$ cat src/rtl/lsu_dmem_master.sv
// MEM-stage load/store unit: one request in, memory beats out, one response pulse back.
// Ports: clk/reset, req_* pipeline request (valid/ready), rsp_* completion pulse,
//   busy, mem_* single-port data memory (cs/wr_en active-low, rd_en active-high,
//   mask encodes size+sign, mem_rdata combinational and right-aligned by the memory).
// Optional macro LSU_MISALIGN_EN: split misaligned H/W into byte or word beats;
//   when undefined every misaligned H/W access takes the error path.
module lsu_dmem_master #(
  parameter int DMEM_WORDS = 64
) (
  input  logic        clk,
  input  logic        reset,
  input  logic        req_valid,
  output logic        req_ready,
  input  logic        req_we,
  input  logic [2:0]  req_funct3,
  input  logic [31:0] req_addr,
  input  logic [31:0] req_wdata,
  output logic        rsp_valid,
  output logic [31:0] rsp_rdata,
  output logic        rsp_err,
  output logic        busy,
  output logic        mem_cs,
  output logic        mem_rd_en,
  output logic        mem_wr_en,
  output logic [31:0] mem_addr,
  output logic [31:0] mem_wdata,
  output logic [3:0]  mem_mask,
  input  logic [31:0] mem_rdata
);

  localparam logic [32:0] LIMIT = 33'(4 * DMEM_WORDS);

  typedef enum logic [1:0] {
    IDLE,
    ACCESS,
    RESP
  } state_t;

  state_t      state;
  logic [1:0]  beat;
  logic [1:0]  last;
  logic        we_q;
  logic [2:0]  f3_q;
  logic [31:0] addr_q;
  logic [31:0] wdata_q;

  function automatic logic [3:0] lane_mask(input logic [2:0] f3);
    case (f3)
      3'b000:  lane_mask = 4'b0000;
      3'b001:  lane_mask = 4'b0001;
      3'b100:  lane_mask = 4'b0010;
      3'b101:  lane_mask = 4'b0100;
      default: lane_mask = 4'b1000;
    endcase
  endfunction

  function automatic logic [31:0] repl(input logic [1:0] sz,
                                       input logic [31:0] d);
    case (sz)
      2'b00:   repl = {4{d[7:0]}};
      2'b01:   repl = {2{d[15:0]}};
      default: repl = d;
    endcase
  endfunction

  function automatic logic [31:0] ext(input logic [2:0] f3,
                                      input logic [31:0] d);
    case (f3)
      3'b000:  ext = {{24{d[7]}}, d[7:0]};
      3'b001:  ext = {{16{d[15]}}, d[15:0]};
      3'b100:  ext = {24'd0, d[7:0]};
      3'b101:  ext = {16'd0, d[15:0]};
      default: ext = d;
    endcase
  endfunction

  // Request classification, evaluated on the incoming request.
  logic        ill;
  logic        oor;
  logic        mis;
  logic        err_req;
  logic [32:0] size_m1;

  always_comb begin
    ill = (req_funct3 == 3'b011) ||
          (req_funct3[2:1] == 2'b11) ||
          (req_we && req_funct3[2]);
    case (req_funct3[1:0])
      2'b00:   size_m1 = 33'd0;
      2'b01:   size_m1 = 33'd1;
      default: size_m1 = 33'd3;
    endcase
    // 33-bit sum so accesses near 0xFFFFFFFF cannot wrap into range
    oor = ({1'b0, req_addr} + size_m1) >= LIMIT;
    mis = ((req_funct3[1:0] == 2'b01) && req_addr[0]) ||
          ((req_funct3[1:0] == 2'b10) && (req_addr[1:0] != 2'b00));
`ifdef LSU_MISALIGN_EN
    err_req = ill || oor;
`else
    err_req = ill || oor || mis;
`endif
  end

  // Next-beat plan: beat 0 from the request while idle,
  // beat+1 from the latched request while accessing.
  logic        p_we;
  logic [2:0]  p_f3;
  logic [31:0] p_addr;
  logic [31:0] p_wdata;
  logic [31:0] n_addr;
  logic [31:0] n_wdata;
  logic [3:0]  n_mask;
  logic [1:0]  n_last;
`ifdef LSU_MISALIGN_EN
  logic        split_q;
  logic        p_split;
  logic [1:0]  p_idx;
  logic [7:0]  p_byte;
  logic [31:0] buf_q;
`endif

  always_comb begin
    p_we    = req_we;
    p_f3    = req_funct3;
    p_addr  = req_addr;
    p_wdata = req_wdata;
    if (state != IDLE) begin
      p_we    = we_q;
      p_f3    = f3_q;
      p_addr  = addr_q;
      p_wdata = wdata_q;
    end
    n_addr  = p_addr;
    n_mask  = lane_mask(p_f3);
    n_wdata = p_we ? repl(p_f3[1:0], p_wdata) : 32'd0;
    n_last  = 2'd0;
`ifdef LSU_MISALIGN_EN
    p_split = (state == IDLE) ? mis : split_q;
    p_idx   = (state == IDLE) ? 2'd0 : beat + 2'd1;
    p_byte  = 8'(p_wdata >> {p_idx, 3'b000});
    if (p_split) begin
      unique case (1'b1)
        (p_f3[1:0] == 2'b01): begin
          n_addr  = p_addr + 32'(p_idx);
          n_mask  = p_we ? 4'b0000 : 4'b0010;
          n_wdata = p_we ? {4{p_byte}} : 32'd0;
          n_last  = 2'd1;
        end
        (p_f3[1:0] != 2'b01) && !p_we: begin
          n_addr  = {p_addr[31:2], 2'b00} + {28'd0, p_idx, 2'b00};
          n_mask  = 4'b1000;
          n_wdata = 32'd0;
          n_last  = 2'd1;
        end
        (p_f3[1:0] != 2'b01) && p_we: begin
          n_addr  = p_addr + 32'(p_idx);
          n_mask  = 4'b0000;
          n_wdata = {4{p_byte}};
          n_last  = 2'd3;
        end
      endcase
    end
`endif
  end

  // Load result formed on the final beat from the live read data
  // plus whatever the first beat captured.
  logic [31:0] r_data;

  always_comb begin
    r_data = ext(f3_q, mem_rdata);
`ifdef LSU_MISALIGN_EN
    if (split_q) begin
      if (f3_q[1:0] == 2'b01)
        r_data = ext(f3_q, {16'd0, mem_rdata[7:0], buf_q[7:0]});
      else
        r_data = 32'({mem_rdata, buf_q} >> {addr_q[1:0], 3'b000});
    end
`endif
    if (we_q) r_data = 32'd0;
  end

  always_ff @(posedge clk or posedge reset) begin
    if (reset) begin
      state     <= IDLE;
      beat      <= 2'd0;
      last      <= 2'd0;
      we_q      <= 1'b0;
      f3_q      <= 3'd0;
      addr_q    <= 32'd0;
      wdata_q   <= 32'd0;
      req_ready <= 1'b1;
      busy      <= 1'b0;
      rsp_valid <= 1'b0;
      rsp_rdata <= 32'd0;
      rsp_err   <= 1'b0;
      mem_cs    <= 1'b1;
      mem_rd_en <= 1'b0;
      mem_wr_en <= 1'b1;
      mem_mask  <= 4'b1000;
      mem_addr  <= 32'd0;
      mem_wdata <= 32'd0;
`ifdef LSU_MISALIGN_EN
      split_q   <= 1'b0;
      buf_q     <= 32'd0;
`endif
    end else begin
      rsp_valid <= 1'b0;
      rsp_err   <= 1'b0;
      rsp_rdata <= 32'd0;
      unique case (state)
        IDLE: begin
          if (req_valid) begin
            we_q      <= req_we;
            f3_q      <= req_funct3;
            addr_q    <= req_addr;
            wdata_q   <= req_wdata;
            req_ready <= 1'b0;
            busy      <= 1'b1;
`ifdef LSU_MISALIGN_EN
            split_q   <= mis;
`endif
            if (err_req) begin
              state     <= RESP;
              rsp_valid <= 1'b1;
              rsp_err   <= 1'b1;
            end else begin
              state     <= ACCESS;
              beat      <= 2'd0;
              last      <= n_last;
              mem_cs    <= 1'b0;
              mem_rd_en <= ~req_we;
              mem_wr_en <= ~req_we;
              mem_addr  <= n_addr;
              mem_wdata <= n_wdata;
              mem_mask  <= n_mask;
            end
          end
        end
        ACCESS: begin
`ifdef LSU_MISALIGN_EN
          if (beat == 2'd0) buf_q <= mem_rdata;
`endif
          if (beat == last) begin
            state     <= RESP;
            rsp_valid <= 1'b1;
            rsp_rdata <= r_data;
            mem_cs    <= 1'b1;
            mem_rd_en <= 1'b0;
            mem_wr_en <= 1'b1;
            mem_mask  <= 4'b1000;
            mem_addr  <= 32'd0;
            mem_wdata <= 32'd0;
          end else begin
            beat      <= beat + 2'd1;
            mem_addr  <= n_addr;
            mem_wdata <= n_wdata;
            mem_mask  <= n_mask;
          end
        end
        RESP: begin
          state     <= IDLE;
          req_ready <= 1'b1;
          busy      <= 1'b0;
        end
        default: state <= IDLE;
      endcase
    end
  end

endmodule

$ cat config.mk
export PLATFORM = asap7
export DESIGN_NAME = lsu_dmem_master
export DESIGN_NICKNAME = d
export VERILOG_FILES = /design/src/rtl/lsu_dmem_master.sv
export SDC_FILE = /design/constraint.sdc
export NUM_CORES = 1
export LEC_CHECK = 0
export ABC_CLOCK_PERIOD_IN_PS = 968
export BUFFER_PORTS_ARGS = -buffer_cell BUFx2_ASAP7_75t_R
export CAP_MARGIN = 20
export CORE_MARGIN = 1.2
export CORE_UTILIZATION = 50
export CORNER = BC
export CTS_CLUSTER_DIAMETER = 15
export DETAILED_ROUTE_END_ITERATION = 8
export PLACE_DENSITY = 0.74
export REMOVE_ABC_BUFFERS = 1
export SETUP_SLACK_MARGIN = 50.0
export SYNTH_ARGS = -nofsm -noshare
export SYNTH_HDL_FRONTEND = slang
export SYNTH_SLANG_ARGS = --single-unit
$ cat constraint.sdc
# times in ps, capacitances in fF
create_clock -name clk -period 968 [get_ports clk]
set_input_delay 48.4 -clock clk [delete_from_list [all_inputs] [get_ports clk]]
set_output_delay 48.4 -clock clk [all_outputs]
set_load 2 [all_outputs]
$ cat asap7_excerpts/config.mk
# Excerpt of asap7/config.mk
# The design's config.mk overrides what is set with ?=.
export DONT_USE_CELLS          = *x1p*_ASAP7* *xp*_ASAP7*
export DONT_USE_CELLS          += SDF* ICG*
export IO_PLACER_H             ?= M4
export IO_PLACER_V             ?= M5
export MIN_ROUTING_LAYER       ?= M2
export MIN_CLK_ROUTING_LAYER   ?= M4
export MAX_ROUTING_LAYER       ?= M7
$ cat asap7_excerpts/tech.lef
# Excerpt of asap7/lef/asap7_tech_1x_201209.lef
LAYER M1
  TYPE ROUTING ;
  DIRECTION VERTICAL ;
  PITCH 0.036 ;
  WIDTH 0.018 ;
END M1
LAYER M2
  TYPE ROUTING ;
  DIRECTION HORIZONTAL ;
  WIDTH 0.018 ;
  PITCH 0.045 0.036 ;
END M2
LAYER M3
  TYPE ROUTING ;
  DIRECTION VERTICAL ;
  PITCH 0.036 ;
  WIDTH 0.018 ;
END M3
LAYER M4
  TYPE ROUTING ;
  DIRECTION HORIZONTAL ;
  PITCH 0.048 ;
  WIDTH 0.024 ;
END M4
LAYER M5
  TYPE ROUTING ;
  DIRECTION VERTICAL ;
  PITCH 0.048 ;
  WIDTH 0.024 ;
END M5
LAYER M6
  TYPE ROUTING ;
  DIRECTION HORIZONTAL ;
  PITCH 0.064 ;
  WIDTH 0.032 ;
END M6
LAYER M7
  TYPE ROUTING ;
  DIRECTION VERTICAL ;
  PITCH 0.064 ;
  WIDTH 0.032 ;
  TYPE ROUTING ;
  DIRECTION VERTICAL ;
END M7
# Excerpt of asap7/lef/asap7sc7p5t_28_R_1x_220121a.lef
SITE asap7sc7p5t
  CLASS CORE ;
  SIZE 0.054 BY 0.270 ;
END asap7sc7p5t
$ cat asap7_excerpts/setRC.tcl
# Excerpt of asap7/setRC.tcl
# Resistance in kohm and capacitance in fF, per um of wire. Final timing uses extracted values instead.
set_layer_rc -layer M2 -resistance 4.62311E-02 -capacitance 1.84542E-01
set_layer_rc -layer M3 -resistance 3.63251E-02 -capacitance 1.53955E-01
set_layer_rc -layer M4 -resistance 2.03083E-02 -capacitance 1.89434E-01
set_layer_rc -layer M5 -resistance 1.93005E-02 -capacitance 1.71593E-01
set_layer_rc -layer M6 -resistance 1.18619E-02 -capacitance 1.76146E-01
set_layer_rc -layer M7 -resistance 1.25311E-02 -capacitance 1.47030E-01
set_wire_rc -signal -resistance 3.23151E-02 -capacitance 1.73323E-01
set_wire_rc -clock -resistance 5.13971E-02 -capacitance 1.44549E-01
$ cat asap7_excerpts/cells.lib
/* An excerpt, not the whole library; the values are those that the flow read. It holds, for a
   selection of cell families, the type with the most instances after synthesis of run 1. Some cells
   of the worst setup path after layout of run 1 are included. Delay tables are given for some arcs
   of that path, cut to the rows and columns near its slews and loads. Of an arc's conditions, only
   those that set its delay on the path are kept. Further tables are examples, with their first few
   index points only. Units and nominal conditions, the same in each file, are given once. Other
   cells, attributes and tables are omitted. */
/* asap7/lib/NLDM/asap7sc7p5t_AO_RVT_FF_nldm_211120.lib.gz */
library (asap7sc7p5t_AO_RVT_FF_nldm_211120) {
  delay_model : table_lookup;
  capacitive_load_unit (1,ff);
  leakage_power_unit : "1pW";
  time_unit : "1ps";
  voltage_unit : "1V";
  input_threshold_pct_fall : 50;
  input_threshold_pct_rise : 50;
  nom_temperature : 0;
  nom_voltage : 0.77;
  output_threshold_pct_fall : 50;
  output_threshold_pct_rise : 50;
  slew_lower_threshold_pct_fall : 10;
  slew_lower_threshold_pct_rise : 10;
  slew_upper_threshold_pct_fall : 90;
  slew_upper_threshold_pct_rise : 90;
  operating_conditions (PVT_0P77V_0C) {
    process : 1;
    temperature : 0;
    voltage : 0.77;
  }
  lu_table_template (delay_template_7x7_x1) {
    variable_1 : input_net_transition;
    variable_2 : total_output_net_capacitance;
  }
  cell (AO22x2_ASAP7_75t_R) {
    area : 0.1458;
    pin (Y) {
      direction : output;
      function : "(A1 * A2) + (B1 * B2)";
      timing () {
        related_pin : "B1";
        timing_sense : positive_unate;
        timing_type : combinational;
        when : "(!A1 * A2 * B2)";
        cell_fall (delay_template_7x7_x1) {
          index_1 ("10, 20");
          index_2 ("1.44, 2.88");
          values ( \
            "20.2553, 22.7792", \
            "23.4499, 25.9572" \
          );
        }
      }
    }
    pin (A1) {
      direction : input;
      capacitance : 0.572704;
    }
    pin (A2) {
      direction : input;
      capacitance : 0.622443;
    }
    pin (B1) {
      direction : input;
      capacitance : 0.609381;
    }
    pin (B2) {
      direction : input;
      capacitance : 0.648766;
    }
  }
  cell (AOI21x1_ASAP7_75t_R) {
    area : 0.11664;
    pin (Y) {
      direction : output;
      function : "(!A1 * !B) + (!A2 * !B)";
      timing () {
        related_pin : "B";
        timing_sense : negative_unate;
        timing_type : combinational;
        when : "(A1 * !A2)";
        cell_rise (delay_template_7x7_x1) {
          index_1 ("40, 80");
          index_2 ("11.52, 23.04");
          values ( \
            "46.3363, 75.462", \
            "59.0409, 88.1461" \
          );
        }
      }
    }
    pin (A1) {
      direction : input;
      capacitance : 1.23979;
    }
    pin (A2) {
      direction : input;
      capacitance : 1.08977;
    }
    pin (B) {
      direction : input;
      capacitance : 1.24162;
    }
  }
}
/* asap7/lib/NLDM/asap7sc7p5t_INVBUF_RVT_FF_nldm_220122.lib.gz */
library (asap7sc7p5t_INVBUF_RVT_FF_nldm_211120) {
  cell (BUFx2_ASAP7_75t_R) {
    area : 0.0729;
    leakage_power () {
      value : 86.9786;
    }
    pin (Y) {
      direction : output;
      function : "A";
    }
    pin (A) {
      direction : input;
      capacitance : 0.577042;
    }
  }
  cell (INVx1_ASAP7_75t_R) {
    area : 0.04374;
    leakage_power () {
      value : 32.6162;
    }
    pin (Y) {
      direction : output;
      function : "!A";
    }
    pin (A) {
      direction : input;
      capacitance : 0.683716;
    }
  }
}
/* asap7/lib/NLDM/asap7sc7p5t_OA_RVT_FF_nldm_211120.lib.gz */
library (asap7sc7p5t_OA_RVT_FF_nldm_211120) {
  lu_table_template (delay_template_7x7_x1) {
    variable_1 : input_net_transition;
    variable_2 : total_output_net_capacitance;
  }
  cell (OA211x2_ASAP7_75t_R) {
    area : 0.11664;
    pin (Y) {
      direction : output;
      function : "(A1 * B * C) + (A2 * B * C)";
      timing () {
        related_pin : "A1";
        timing_sense : positive_unate;
        timing_type : combinational;
        cell_fall (delay_template_7x7_x1) {
          index_1 ("5, 10");
          index_2 ("1.44, 2.88, 5.76");
          values ( \
            "22.3442, 25.1284, 29.6738", \
            "23.382, 26.1797, 30.7215" \
          );
        }
      }
    }
    pin (A1) {
      direction : input;
      capacitance : 0.541166;
    }
    pin (A2) {
      direction : input;
      capacitance : 0.570419;
    }
    pin (B) {
      direction : input;
      capacitance : 0.437017;
    }
    pin (C) {
      direction : input;
      capacitance : 0.447261;
    }
  }
  cell (OA21x2_ASAP7_75t_R) {
    area : 0.10206;
    leakage_power () {
      value : 118.393;
    }
    pin (Y) {
      direction : output;
      function : "(A1 * B) + (A2 * B)";
    }
    pin (A1) {
      direction : input;
      capacitance : 0.618357;
    }
    pin (A2) {
      direction : input;
      capacitance : 0.64849;
    }
    pin (B) {
      direction : input;
      capacitance : 0.636321;
    }
  }
}
/* asap7/lib/NLDM/asap7sc7p5t_SIMPLE_RVT_FF_nldm_211120.lib.gz */
library (asap7sc7p5t_SIMPLE_RVT_FF_nldm_250407) {
  lu_table_template (delay_template_7x7) {
    variable_1 : input_net_transition;
    variable_2 : total_output_net_capacitance;
  }
  cell (AND2x2_ASAP7_75t_R) {
    area : 0.08748;
    pin (Y) {
      direction : output;
      function : "(A * B)";
      timing () {
        related_pin : "A";
        timing_sense : positive_unate;
        timing_type : combinational;
        cell_fall (delay_template_7x7) {
          index_1 ("40, 80, 160");
          index_2 ("1.44, 2.88");
          values ( \
            "25.0816, 27.4386", \
            "32.54, 35.0937", \
            "43.3031, 46.1448" \
          );
        }
      }
    }
    pin (A) {
      direction : input;
      capacitance : 0.565527;
    }
    pin (B) {
      direction : input;
      capacitance : 0.577011;
    }
  }
  cell (NAND2x1_ASAP7_75t_R) {
    area : 0.08748;
    cell_leakage_power : 73.0228;
    leakage_power () {
      value : 73.0228;
    }
    pin (Y) {
      direction : output;
      function : "(!A) + (!B)";
    }
    pin (A) {
      direction : input;
      capacitance : 1.07898;
    }
    pin (B) {
      direction : input;
      capacitance : 1.08055;
    }
  }
  cell (NAND2x2_ASAP7_75t_R) {
    area : 0.1458;
    pin (Y) {
      direction : output;
      function : "(!A) + (!B)";
      timing () {
        related_pin : "B";
        timing_sense : negative_unate;
        timing_type : combinational;
        cell_rise (delay_template_7x7) {
          index_1 ("20, 40, 80");
          index_2 ("46.08, 92.16");
          values ( \
            "71.1516, 132.055", \
            "78.1597, 139.102", \
            "92.3147, 153.208" \
          );
        }
      }
    }
    pin (A) {
      direction : input;
      capacitance : 2.09909;
    }
    pin (B) {
      direction : input;
      capacitance : 2.22176;
    }
  }
  cell (NOR2x1_ASAP7_75t_R) {
    area : 0.08748;
    pin (Y) {
      direction : output;
      function : "(!A * !B)";
      timing () {
        related_pin : "B";
        timing_sense : negative_unate;
        timing_type : combinational;
        cell_fall (delay_template_7x7) {
          index_1 ("80, 160, 320");
          index_2 ("0.72, 1.44, 2.88");
          values ( \
            "14.1667, 18.6409, 25.8586", \
            "18.2503, 24.149, 33.5791", \
            "23.5388, 31.4111, 43.8414" \
          );
        }
      }
    }
    pin (A) {
      direction : input;
      capacitance : 1.08944;
    }
    pin (B) {
      direction : input;
      capacitance : 1.10419;
    }
  }
}
/* asap7/lib/NLDM/asap7sc7p5t_SEQ_RVT_FF_nldm_220123.lib */
library (asap7sc7p5t_SEQ_RVT_FF_nldm_220123) {
  lu_table_template (delay_template_7x7) {
    variable_1 : input_net_transition;
    variable_2 : total_output_net_capacitance;
  }
  power_lut_template (passive_power_template_7x1) {
    variable_1 : input_transition_time;
  }
  cell (DFFASRHQNx1_ASAP7_75t_R) {
    area : 0.37908;
    leakage_power () {
      value : 190.671;
    }
    pin (QN) {
      direction : output;
      function : "IQN";
      timing () {
        related_pin : "CLK";
        timing_sense : non_unate;
        timing_type : rising_edge;
        cell_fall (delay_template_7x7) {
          index_1 ("10, 20");
          index_2 ("2.88, 5.76, 11.52");
          values ( \
            "48.2945, 57.9249, 73.4601", \
            "51.0991, 60.73, 76.2625" \
          );
        }
      }
    }
    pin (CLK) {
      direction : input;
      capacitance : 0.503152;
      internal_power () {
        when : "(!D * !RESETN * !SETN * !QN)";
        rise_power (passive_power_template_7x1) {
          index_1 ("5, 10, 20");
          values ( \
            "0.3345, 0.32966, 0.324972" \
          );
        }
      }
    }
    pin (D) {
      direction : input;
      capacitance : 0.623429;
    }
    pin (RESETN) {
      direction : input;
      capacitance : 0.802909;
    }
    pin (SETN) {
      direction : input;
      capacitance : 1.16446;
    }
    ff (IQN,IQNN) {
      clear : "!SETN";
      clocked_on : "CLK";
      next_state : "!D";
      preset : "!RESETN";
    }
  }
}
* Use of the excerpt's cells after synthesis of run 1
** Cells by type
- DFFASRHQNx1 :: count 179, area of all instances 67.855 um^2
- NAND2x1 :: count 143, area of all instances 12.510 um^2
- INVx1 :: count 119, area of all instances 5.205 um^2
- OA21x2 :: count 84, area of all instances 8.573 um^2
- BUFx2 :: count 64, area of all instances 4.666 um^2
- OA211x2 :: count 46, area of all instances 5.365 um^2
- AO22x2 :: count 39, area of all instances 5.686 um^2
- AND2x2 :: count 23, area of all instances 2.012 um^2
- NOR2x1 :: count 7, area of all instances 0.612 um^2
- AOI21x1 :: count 6, area of all instances 0.700 um^2
- other types (30) :: count 285, area of all instances 30.151 um^2
- all cells :: count 995, area of all instances 143.336 um^2

* Cell delays on the worst setup path of the routed design of run 1
Loads are pin plus wire capacitance. Wire resistance can move a delay away from a plain table lookup.
** Launch
- Kind :: reg-to-reg
- Clock arrival at the launching flip-flop :: 63.8 ps
** Arc by arc
- DFFASRHQNx1 :: pins CLK -> QN, edges rise -> fall, wire delay to the input 0.0 ps, slew at the input 14.8 ps, load 8.64 fF, arc delay 66.6 ps, output arrival 130.4 ps
- NAND2x2 :: pins B -> Y, edges fall -> rise, wire delay to the input 0.7 ps, slew at the input 56.9 ps, load 58.41 fF, arc delay 78.0 ps, output arrival 209.1 ps
- NOR2x1 :: pins B -> Y, edges rise -> fall, wire delay to the input 12.5 ps, slew at the input 207.2 ps, load 1.96 fF, arc delay 30.0 ps, output arrival 251.5 ps
- AOI21x1 :: pins B -> Y, edges fall -> rise, wire delay to the input 0.1 ps, slew at the input 41.1 ps, load 15.73 fF, arc delay 55.1 ps, output arrival 306.8 ps
- NOR2x1 :: pins A -> Y, edges rise -> fall, wire delay to the input 1.6 ps, slew at the input 122.8 ps, load 7.74 fF, arc delay 51.5 ps, output arrival 359.8 ps
- AND2x2 :: pins A -> Y, edges fall -> fall, wire delay to the input 2.7 ps, slew at the input 69.0 ps, load 1.45 fF, arc delay 30.5 ps, output arrival 393.0 ps
- OA211x2 :: pins A1 -> Y, edges fall -> fall, wire delay to the input 0.1 ps, slew at the input 9.3 ps, load 0.66 fF, arc delay 21.7 ps, output arrival 414.9 ps
- AO22x2 :: pins B1 -> Y, edges fall -> fall, wire delay to the input 0.0 ps, slew at the input 13.7 ps, load 0.65 fF, arc delay 20.0 ps, output arrival 435.0 ps
** At the end point
- Arrival time :: 435.0 ps
- Required time :: 1025.5 ps
- Path slack :: 590.5 ps

==> impl_metrics.csv, run 1 <==
group,metric,value,unit
routing,detail_route.iter0.violations,261,
routing,antenna_left,0,
power_and_ir_drop,p_leak,85.67,nW
synth,async_flop_share,100.0,%
synth,synth_compound_gate_area_share,20.15,%
clock_tree,cts_buffers,17,
synth,synth-seq-cells,179,
floorplan,rows,62,
floorplan,io_pins,210,
floorplan,die_h,19.33,um
synth,yosysTopAreaCell,"DFFASRHQNx1",
placed_design,gp_congestion,0.5456,
floorplan,initial_core_util,50.82,%
placed_design,portBuffers,209,
setup_path,required,1026,ps
clock_tree,path_clk_slew,15,ps
placed_design,postPlaceCellArea,164.8,um^2
finish,n_antenna_cell,0,
synth,synth-simple-area-share,22.49,%
setup_path,cp-end-kind,"flip-flop",
synth,synth_comb_area_leader,"simple AND/OR/NAND/NOR gates",
finish,nNetsFinal,1492,
sta,max-slew-margin-rel,27.02,%
synth,synth_ff_type,"DFFASRHQNx1",
synth,synth.most_common_cell,"DFFASRHQNx1",
global_route,first_global_vias,9915,
finish,syn_to_final_growth,21.88,%
finish,layout-drive-gt1-share,40.09,%
setup_path,critical_path_class,"reg2reg",
routing,vias_per_cell,7.064,
finish,n_fill_cell,1489,
placed_design,dp_hpwl,2250,um
sta,hold_viol,0,
sta,hold_slack,4.983,ps
setup_path,start_kind,"flip-flop",
sta,worst_pin_slew,233.5,ps
synth,synth_xor_area_share,2.024,%
synth,ys_seq_area_share,47.34,%
floorplan,core-area,282.0,um^2
clock_tree,clk_path_buf_depth,2,
sta,drv_slew,0,
clock_tree,clock-sinks,179,
synth,synthAdderAreaFrac,0,%
global_route,grt_max_degree,94,
global_route,gr-total-overflow,0,
synth,yosysWarnings,1,
synth,syn-cell-area,143.3,um^2
clock_tree,ctsResizeCount,0,
setup_path,cp.arrival,435,ps
sta,fin_crit,377.5,ps
sta,max_freq,2649,MHz
outcome,status,"completed",
synth,synth_top_area_share,47.34,%
sta,finalCritPeriodShare,38.99,%
routing,drc_errors,0,
routing,drt_wl_total,3295,um
routing,vias,10779,
finish,finish.instance_area,174.7,um^2
clock_tree,insertion_delay,65,ps
sta,fin_skew,4.746,ps
floorplan,die_x,19.33,um
sta,rsz0062_at_grt,"no",
floorplan,dieArea,373.7,um^2
global_route,grt_pass1_wl,5115,um
power_and_ir_drop,p_per_area,9119,nW/um^2
clock_tree,cts_tree,"done",
setup_path,worstPathMaxFanout,61,
synth,synth.distinct_cells,40,
synth,synth_commonest_cells,"DFFASRHQNx1 (179), NAND2x1 (143), INVx1 (119)",
clock_tree,cts_max_level,4,
global_route,track_usage,10.69,%
routing,post_drt_wl_per_cell,2.159,um
synth,synth.top_cells.by_area,"DFFASRHQNx1 (47%), NAND2x1 (8.7%), OA21x2 (6.0%), AO22x2 (4.0%), OA211x2 (3.7%)",
power_and_ir_drop,max-vdd-ir-drop,3043,uV
synth,postSynthCellCount,995,
routing,dr.pass1.iters,6,
clock_tree,cts_root_buffer,"BUFx4",
synth,syn_area_per_cell,0.1441,um^2
finish,utilization,61.94,%
sta,setup-tns-final,0,ps
flow_run,maxCapViolCount,0,
hold_path,hold_class,"in2reg",
sta,setup_violations,0,
[state kept, by name, summed over array words and instances, names as in the netlist]
name,cells
mem_wdata,32
req_ready,1
rsp_valid,1
we_q,1
rsp_err,1
beat,2
f3_q,3
mem_rd_en,1
mem_addr,32
wdata_q,32
state,2
rsp_rdata,32
addr_q,32
mem_mask,4
busy,1
mem_cs,1
mem_wr_en,1
[placed cells by master (no fill, tap or decap), types with 5 or more instances in the layout]
cell type	count
AO21x1	40
OR2x2	29
AOI21x1	6
NAND2x1	141
OR3x1	9
AND2x2	23
AND3x1	60
AO32x1	9
TIEHIx1	179
AO22x2	39
AND4x1	50
AND5x1	6
NOR2x1	7
BUFx2	268
OA211x2	46
AO22x1	18
DFFASRHQNx1	179
INVx1	118
INVx4	5
XNOR2x2	9
BUFx10	16
OA21x2	84
INVx5	6
XOR2x2	8
AND4x2	10
[worst max-delay path: stages, from the launching register on]
cell and delay (ps):
DFFASRHQNx1 67, NAND2x2 78, NOR2x1 30, AOI21x1 55, NOR2x1 51, AND2x2 30
OA211x2 22, AO22x2 20
[kinds of logic (layout without fill, tap and decap cells)]
family                    Yosys count  after routing
AOI/OAI and AO/OA                 253            253
xor gates and xnor gates           18             18
buffers and inverters             195            424
DFF                               179            179
other                               1            179
and+or+nand+nor                   349            349
[path summary, 6_finish.rpt]
kind,startpoint,to,slack [ps],depth (start not counted)
min in group asynchronous,reset,rsp_rdata[10],7,2
min,mem_rdata[2],rsp_rdata[2],5,3
max,state[1],mem_wdata[12],591,7
min reg2reg,mem_mask[3],mem_mask[3],39,1
max reg2reg,state[1],mem_wdata[12],591,7
max in group asynchronous,reset,addr_q[19],839,3
[layer usage]
| metal | vias to the layer above | track usage, % | part of all wire, % | routed length [um] |
|---|---|---|---|---|
| M1 | 4011 | - | - | - |
| M2 | 5964 | 24.19 | 35 | 1162 |
| M3 | 677 | 21.69 | 49 | 1615 |
| M4 | 127 | 3.520 | 11 | 373 |
| M5 | 0 | 3.025 | 4.4 | 145 |
| M6 | 0 | 0 | 0 | 0 |
| M7 | - | 0 | 0 | 0 |
[where the power goes]
part,total [W],switching (W),internal [W]
logic,0.000857,0.000436,0.000420
clock network,0.000234,0.000119,0.000115
registers,0.000502,0.0000807,0.000421
total,0.00159,0.000636,0.000957
[what timing repair did]
item | CTS | global route
endpoints found under the hold margin | 55 | 4
hold buffers | 55 | 4
setup buffers | 0 | 0
[metrics by stage]
stage	total power [W]	setup slack, ps	instances
3_3_place_gp	0.001346	557.8	1434
6_report	0.001593	590.5	1526
3_5_place_dp	0.001354	556.8	1435
2_1_floorplan	0.001269	369.1	1097
5_1_grt	0.001649	572.8	1526
4_1_cts	0.001593	584.5	1522
[layout make-up]
cell class | instances | area (um^2) | share of cell area (%)
Sequential cell | 179 | 67.86 | 38.84
Tap cell | 124 | 3.616 | 2.070
Timing Repair Buffer | 273 | 20.38 | 11.67
Clock inverter | 14 | 2.041 | 1.168
Clock buffer | 18 | 3.601 | 2.061
Tie cell | 179 | 7.829 | 4.482
Multi-Input combinational cell | 620 | 64.14 | 36.71
Inverter | 119 | 5.234 | 2.996
Note: power is estimated with default switching activity, not from simulation.
==> run 2, diff against run 1 <==
--- a/config.mk
+++ b/config.mk
@@ -5,7 +5,7 @@
 export SDC_FILE = /design/constraint.sdc
 export NUM_CORES = 1
 export LEC_CHECK = 0
-export ABC_CLOCK_PERIOD_IN_PS = 968
+export ABC_CLOCK_PERIOD_IN_PS = 370
 export BUFFER_PORTS_ARGS = -buffer_cell BUFx2_ASAP7_75t_R
 export CAP_MARGIN = 20
 export CORE_MARGIN = 1.2
==> constraint.sdc (replaced) <==
# times in ps, capacitances in fF
create_clock -name clk -period 370 [get_ports clk]
set_input_delay 18.5 -clock clk [delete_from_list [all_inputs] [get_ports clk]]
set_output_delay 18.5 -clock clk [all_outputs]
set_load 2 [all_outputs]
==> run 2 against run 1 <==
Against the previous run:
- clock-buffer cell count grew 4
- via count grew 13%
- critical path depth shrank 1
- highest routed layer unchanged
==> impl_metrics.csv, run 2 (same netlist as run 1, synthesis figures left out) <==
group,metric,value,unit
global_route,grt_max_degree,73,
clock_tree,insertion_delay,64,ps
outcome,status,"completed",
setup_path,crit_slowest_cell,"DFFASRHQNx1",
routing,antenna_left,0,
finish,syn_to_final_growth,33.71,%
finish,layout-drive-gt1-share,48.78,%
floorplan,die_x,19.33,um
sta,max_freq,3219,MHz
setup_path,r2r_start,"state[1]",
power_and_ir_drop,max-vdd-ir-drop,9094,uV
power_and_ir_drop,power_frac_seq,29.4,%
sta,hold_slack,1.956,ps
sta,finalCritPeriodShare,83.96,%
clock_tree,cts_tree,"done",
clock_tree,cts_root_buffer,"BUFx4",
routing,vias_per_cell,6.911,
sta,rsz0062_at_grt,"no",
clock_tree,cts_buffers,17,
setup_path,cp-end-kind,"flip-flop",
clock_tree,clk_path_buf_depth,2,
finish,n_fill_cell,1448,
placed_design,post-place-ws,45.59,ps
finish,seq_area,67.86,um^2
finish,final_cell_mix,"BUFx2 (498), DFFASRHQNx1 (179), TIEHIx1 (179)",
floorplan,core-area,282.0,um^2
global_route,track_usage,11.68,%
placed_design,gp_congestion,0.5546,
sta,worst_pin_slew,249.2,ps
routing,vias,12191,
sta,fin_skew,4.361,ps
setup_path,cp.arrival,367,ps
routing,dr.pass1.iters,4,
setup_path,path_cells,"NAND2x2 > BUFx3 > OA211x2 > AO21x1 > AND3x1 > AO22x2",
setup_path,critical_path_class,"reg2reg",
routing,m2_length,1190,um
power_and_ir_drop,switchingPower,0.001698,W
floorplan,initial_core_util,50.82,%
floorplan,die_h,19.33,um
global_route,first_global_vias,11024,
power_and_ir_drop,total_power,0.004396,W
placed_design,portBuffers,209,
power_and_ir_drop,combPwrFrac,56.5,%
sta,fin_crit,310.6,ps
setup_path,required,426,ps
sta,max-slew-margin-rel,22.11,%
floorplan,dieArea,373.7,um^2
sta,setup_ws,59.36,ps
finish,utilization,67.95,%
finish,nNetsFinal,1731,
power_and_ir_drop,clkPwrFrac,14.1,%
sta,hold_viol,0,
flow_run,maxCapViolCount,0,
power_and_ir_drop,p_int,0.002697,W
placed_design,dp_hpwl,2297,um
sta,drv_slew,0,
power_and_ir_drop,power_switching_share,38.64,%
setup_path,cp_top_family,"compound AO/OA/AOI/OAI gates",
hold_path,hold_class,"in2async",
setup_path,worstPathMaxFanout,62,
routing,drc_errors,0,
finish,final_common_cell,"BUFx2",
power_and_ir_drop,p_per_area,22940,nW/um^2
setup_path,start_kind,"flip-flop",
routing,post_drt_wl_per_cell,2.056,um
routing,route.m4.wl,455,um
finish,multiInputGateArea,64.14,um^2
routing,detail_route.iter0.violations,373,
floorplan,rows,62,
clock_tree,cts_max_level,4,
global_route,gr-total-overflow,0,
finish,n_antenna_cell,0,
setup_path,cp_slowest_stage_delay,65,ps
setup_path,crit_buf_inv,1,
clock_tree,clock-sinks,179,
routing,route.m3.wl,1842,um
routing,drt_wl_total,3627,um
power_and_ir_drop,p_leak,97.07,nW
global_route,grt_pass1_wl,5654,um
clock_tree,path_clk_slew,14,ps
setup_path,startpoint,"state[1]",
sta,setup_violations,0,
floorplan,io_pins,210,
## run 2: changes by cell type in the layout (fill, tap and decap cells not counted), sizes merged
cell / before / now
BUF: 291 / 534
CKINVDC: 3 / 0
INV: 130 / 128
## run 2: layout make-up
cell class              count  share of cell area, %
flip-flops and latches    179                  35.41
multi-input cells         620                  33.47
clock inverters             9                 0.4336
well taps                 124                  1.887
repair buffers            512                  19.77
inverters                 119                  2.731
clock buffers              22                  2.221
tie cells                 179                  4.085
## run 2: routing by layer
layer | part of all wire [%] | GRT usage, %
M2 | 33 | 26.40
M3 | 51 | 24.85
M4 | 13 | 2.972
M5 | 3.8 | 2.695
M6 | 0 | 0
M7 | 0 | 0
## run 2: worst register-to-register path: stages (launching register included)
cell and delay [ps]:
DFFASRHQNx1 65, NAND2x2 24, BUFx3 36, OA211x2 132
AO21x1 17, AND3x1 13, AO22x2 18
## run 2: final timing paths
kind | to | slack, ps | cells past startpoint
min in group clk | addr_q[7] | 3 | 4
min | rsp_rdata[0] | 2 | 5
max reg2reg | mem_wdata[21] | 59 | 6
min reg2reg | mem_addr[31] | 40 | 1
max in group asynchronous | wdata_q[26] | 243 | 6
max | mem_wdata[21] | 59 | 6
## run 2: metrics by stage
| stage | cell area [um^2] | cells | TNS [ps] |
|---|---|---|---|
| final | 191.7 | 1764 | 0 |
| after global routing | 191.7 | 1764 | 0 |
| after CTS | 191.3 | 1759 | 0 |
| after detailed placement | 165.6 | 1445 | 0 |
| after global placement | 165.6 | 1445 | 0 |
| after floorplan | 144.9 | 1097 | -19449 |
## run 2: power by group through the flow
stage | Clock [W] | Sequential (W) | Combinational, W
after floorplan | 0 | 0.00132 | 0.00186
after global placement | 0 | 0.00130 | 0.00222
after detailed placement | 0 | 0.00131 | 0.00224
after CTS | 0.000623 | 0.00129 | 0.00245
after global routing | 0.000643 | 0.00131 | 0.00258
final | 0.000621 | 0.00129 | 0.00248
## run 2: repair_timing
| action | 4_1_cts | 5_1_grt |
|---|---|---|
| setup buffers | 0 | 0 |
| endpoints found under the setup margin | 0 | 0 |
| resized for setup | 0 | 0 |
| hold buffers | 283 | 5 |
| hold endpoints to repair | 185 | 5 |
==> run 3, diff against run 2 <==
--- a/config.mk
+++ b/config.mk
@@ -5,7 +5,8 @@
 export SDC_FILE = /design/constraint.sdc
 export NUM_CORES = 1
 export LEC_CHECK = 0
-export ABC_CLOCK_PERIOD_IN_PS = 370
+export ABC_AREA = 1
+export ABC_CLOCK_PERIOD_IN_PS = 270
 export BUFFER_PORTS_ARGS = -buffer_cell BUFx2_ASAP7_75t_R
 export CAP_MARGIN = 20
 export CORE_MARGIN = 1.2
@@ -13,7 +14,7 @@
 export CORNER = BC
 export CTS_CLUSTER_DIAMETER = 15
 export DETAILED_ROUTE_END_ITERATION = 8
-export PLACE_DENSITY = 0.74
+export PLACE_DENSITY = 0.76
 export REMOVE_ABC_BUFFERS = 1
 export SETUP_SLACK_MARGIN = 50.0
 export SYNTH_ARGS = -nofsm -noshare
==> constraint.sdc (replaced) <==
# times in ps, capacitances in fF
create_clock -name clk -period 270 [get_ports clk]
set_input_delay 13.5 -clock clk [delete_from_list [all_inputs] [get_ports clk]]
set_output_delay 13.5 -clock clk [all_outputs]
set_load 2 [all_outputs]
==> run 3 against run 2 <==
Against the previous run:
- utilization increased by 3.8 points
- critical path type is now in2reg
- global-route usage increased by 0.45 points
- routed wire length increased by 23%
- critical endpoint is now mem_wdata[1]
- highest routed layer unchanged
- via count increased by 18%
- sequential share of layout area decreased by 6.7 points
- sequential power increased by 36%
- synthesized cell count increased by 31%
- die area increased by 15%
==> impl_metrics.csv, run 3 <==
group,metric,value,unit
floorplan,initial_core_util,50.79,%
routing,drt_wl_total,4468,um
sta,worst_pin_slew,168.7,ps
synth,ys_seq_area_share,40.58,%
global_route,grt_max_degree,54,
synth,syn_area_per_cell,0.1285,um^2
finish,final_common_cell,"BUFx2",
finish,final_cell_mix,"BUFx2 (531), NAND2x1 (264), NOR2x1 (181)",
finish,finish.instance_area,236.3,um^2
setup_path,cp-end-kind,"flip-flop",
synth,synth_commonest_cells,"NAND2x1 (288), NOR2x1 (186), DFFASRHQNx1 (179)",
sta,max-slew-margin-rel,47.27,%
global_route,first_global_vias,13341,
power_and_ir_drop,p_per_area,29340,nW/um^2
power_and_ir_drop,p_leak,130.0,nW
hold_path,hold_class,"in2reg",
clock_tree,insertion_delay,66,ps
synth,async_flop_share,100.0,%
finish,stdcell_count,2246,
synth,synth-seq-cells,179,
routing,drc_errors,0,
synth,synth.top_cells.by_area,"DFFASRHQNx1 (41%), NAND2x1 (15%), NOR2x1 (9.7%), AO21x1 (8.1%), INVx1 (4.1%)",
placed_design,gp_congestion,0.6189,
floorplan,io_pins,210,
setup_path,cp.arrival,277,ps
routing,vias_per_cell,6.410,
floorplan,die_x,20.69,um
sta,finalCritPeriodShare,85.24,%
clock_tree,cts_max_level,4,
placed_design,dp_hpwl,2860,um
clock_tree,path_clk_slew,13,ps
routing,antenna_left,0,
global_route,track_usage,12.13,%
routing,vias,14397,
sta,hold_viol,0,
global_route,gr-total-overflow,0,
clock_tree,cts_root_buffer,"BUFx4",
finish,syn_to_final_growth,41.31,%
sta,max_freq,4345,MHz
synth,postSynthCellCount,1301,
finish,utilization,71.78,%
synth,yosysTopAreaCell,"DFFASRHQNx1",
synth,synth_top_area_share,40.58,%
synth,synth.most_common_cell,"NAND2x1",
finish,n_antenna_cell,0,
floorplan,core-area,329.2,um^2
sta,drv_slew,0,
sta,fin_skew,6.256,ps
placed_design,portBuffers,209,
synth,synth_ff_type,"DFFASRHQNx1",
outcome,status,"completed",
synth,syn-cell-area,167.2,um^2
setup_path,required,317,ps
power_and_ir_drop,max-vdd-ir-drop,10140,uV
sta,fin_crit,230.1,ps
synth,yosysWarnings,1,
floorplan,rows,67,
global_route,grt_pass1_wl,6713,um
finish,layout-drive-gt1-share,43.66,%
power_and_ir_drop,total_power,0.006933,W
clock_tree,cts_tree,"done",
synth,synth.distinct_cells,32,
finish,n_fill_cell,1530,
routing,post_drt_wl_per_cell,1.989,um
routing,dr.pass1.iters,4,
sta,rsz0062_at_grt,"yes",
finish,nNetsFinal,2202,
setup_path,worstPathMaxFanout,7,
routing,detail_route.iter0.violations,253,
clock_tree,clock-sinks,179,
setup_path,start_kind,"primary input",
floorplan,dieArea,428.0,um^2
clock_tree,cts_buffers,17,
sta,setup_violations,0,
clock_tree,clk_path_buf_depth,2,
placed_design,postPlaceCellArea,198.2,um^2
floorplan,die_h,20.69,um
placed_design,place_inst,1847,
setup_path,critical_path_class,"in2reg",
flow_run,maxCapViolCount,0,
-- run 3: cell count changes in the layout (fill, tap and decap cells not counted), sizes merged, moves of 38 or more --
cell / previous run / this run
AND3: 60 / 22
AND4: 60 / 6
AO21: 40 / 154
AO22: 57 / 2
BUF: 534 / 696
NAND2: 143 / 333
NOR2: 7 / 190
OA21: 84 / 19
-- run 3: cells by family (layout without fill, tap and decap cells) --
group | after synthesis | in the layout | synth area share (%)
AND/OR/NAND/NOR | 631 | 632 | 35.88
other | 1 | 179 | 0.02616
flip-flops | 179 | 179 | 40.58
buffers and inverters | 227 | 859 | 7.516
XOR/XNOR | 17 | 17 | 1.639
AO/OA/AOI/OAI | 246 | 246 | 14.36
-- run 3: metal layers --
metal	part of all wire (%)	wire, um	track usage (%)
M6	0	0	0
M4	12	521	2.834
M3	52	2326	26.05
M2	32	1443	26.10
M7	0	0	0
M5	3.9	176	4.045
-- run 3: what timing repair did --
| item | in CTS | in global routing |
|---|---|---|
| pin swaps | 1 | 60 |
| gates resized for setup | 31 | 73 |
| endpoints found under the hold margin | 186 | 3 |
| cloned | 4 | 6 |
| setup endpoints to repair | 67 | 120 |
| hold buffers | 330 | 3 |
| setup buffers | 2 | 22 |
-- run 3: report_power, final --
part	switching [W]	internal [W]
combinational	0.00227	0.00195
clock	0.000393	0.000569
sequential	0.000253	0.00149
-- run 3: cell type report --
type | instances | area, um^2 | area share (%)
inverters | 156 | 7.028 | 2.974
clock inverters | 6 | 0.5832 | 0.2468
repair buffers | 670 | 54.53 | 23.08
repair inverters | 1 | 0.05832 | 0.02468
clock buffers | 26 | 5.307 | 2.246
flip-flops and latches | 179 | 67.86 | 28.72
multi-input cells | 895 | 89.20 | 37.75
tie cells | 179 | 7.829 | 3.313
well taps | 134 | 3.907 | 1.654
-- run 3: final timing paths --
kind	start	cells past startpoint	to	slack, ps
max	req_addr[0]	17	mem_wdata[1]	40
min	req_wdata[6]	5	wdata_q[6]	2
max reg2reg	state[1]	7	wdata_q[13]	47
min reg2reg	mem_rd_en	1	mem_rd_en	38
max in group asynchronous	reset	6	mem_addr[18]	166
min in group asynchronous	reset	5	rsp_err	12
-- run 3: stage by stage --
step	hold slack [ps]	worst slack (ps)	TNS (ps)
2_1_floorplan	13.39	-319.0	-52035
3_3_place_gp	25.53	-13.70	-685.2
3_5_place_dp	25.79	-17.65	-850.6
4_1_cts	0.07514	49.00	0
5_1_grt	0.3088	35.39	0
6_report	2.357	39.85	0
-- run 3: worst max-delay path, cell delays in order --
cell	delay [ps]
BUFx4f	11
OAI21x1	13
NAND2x2	21
NAND2x2	16
INVx2	13
NAND2x2	12
BUFx3	15
OR4x1	28
OAI21x1	12
NAND2x1	8
NOR2x1	11
AOI21x1	13
NOR2x2	28
BUFx6f	21
BUFx12f	16
NAND2x2	8
NAND2x2	8
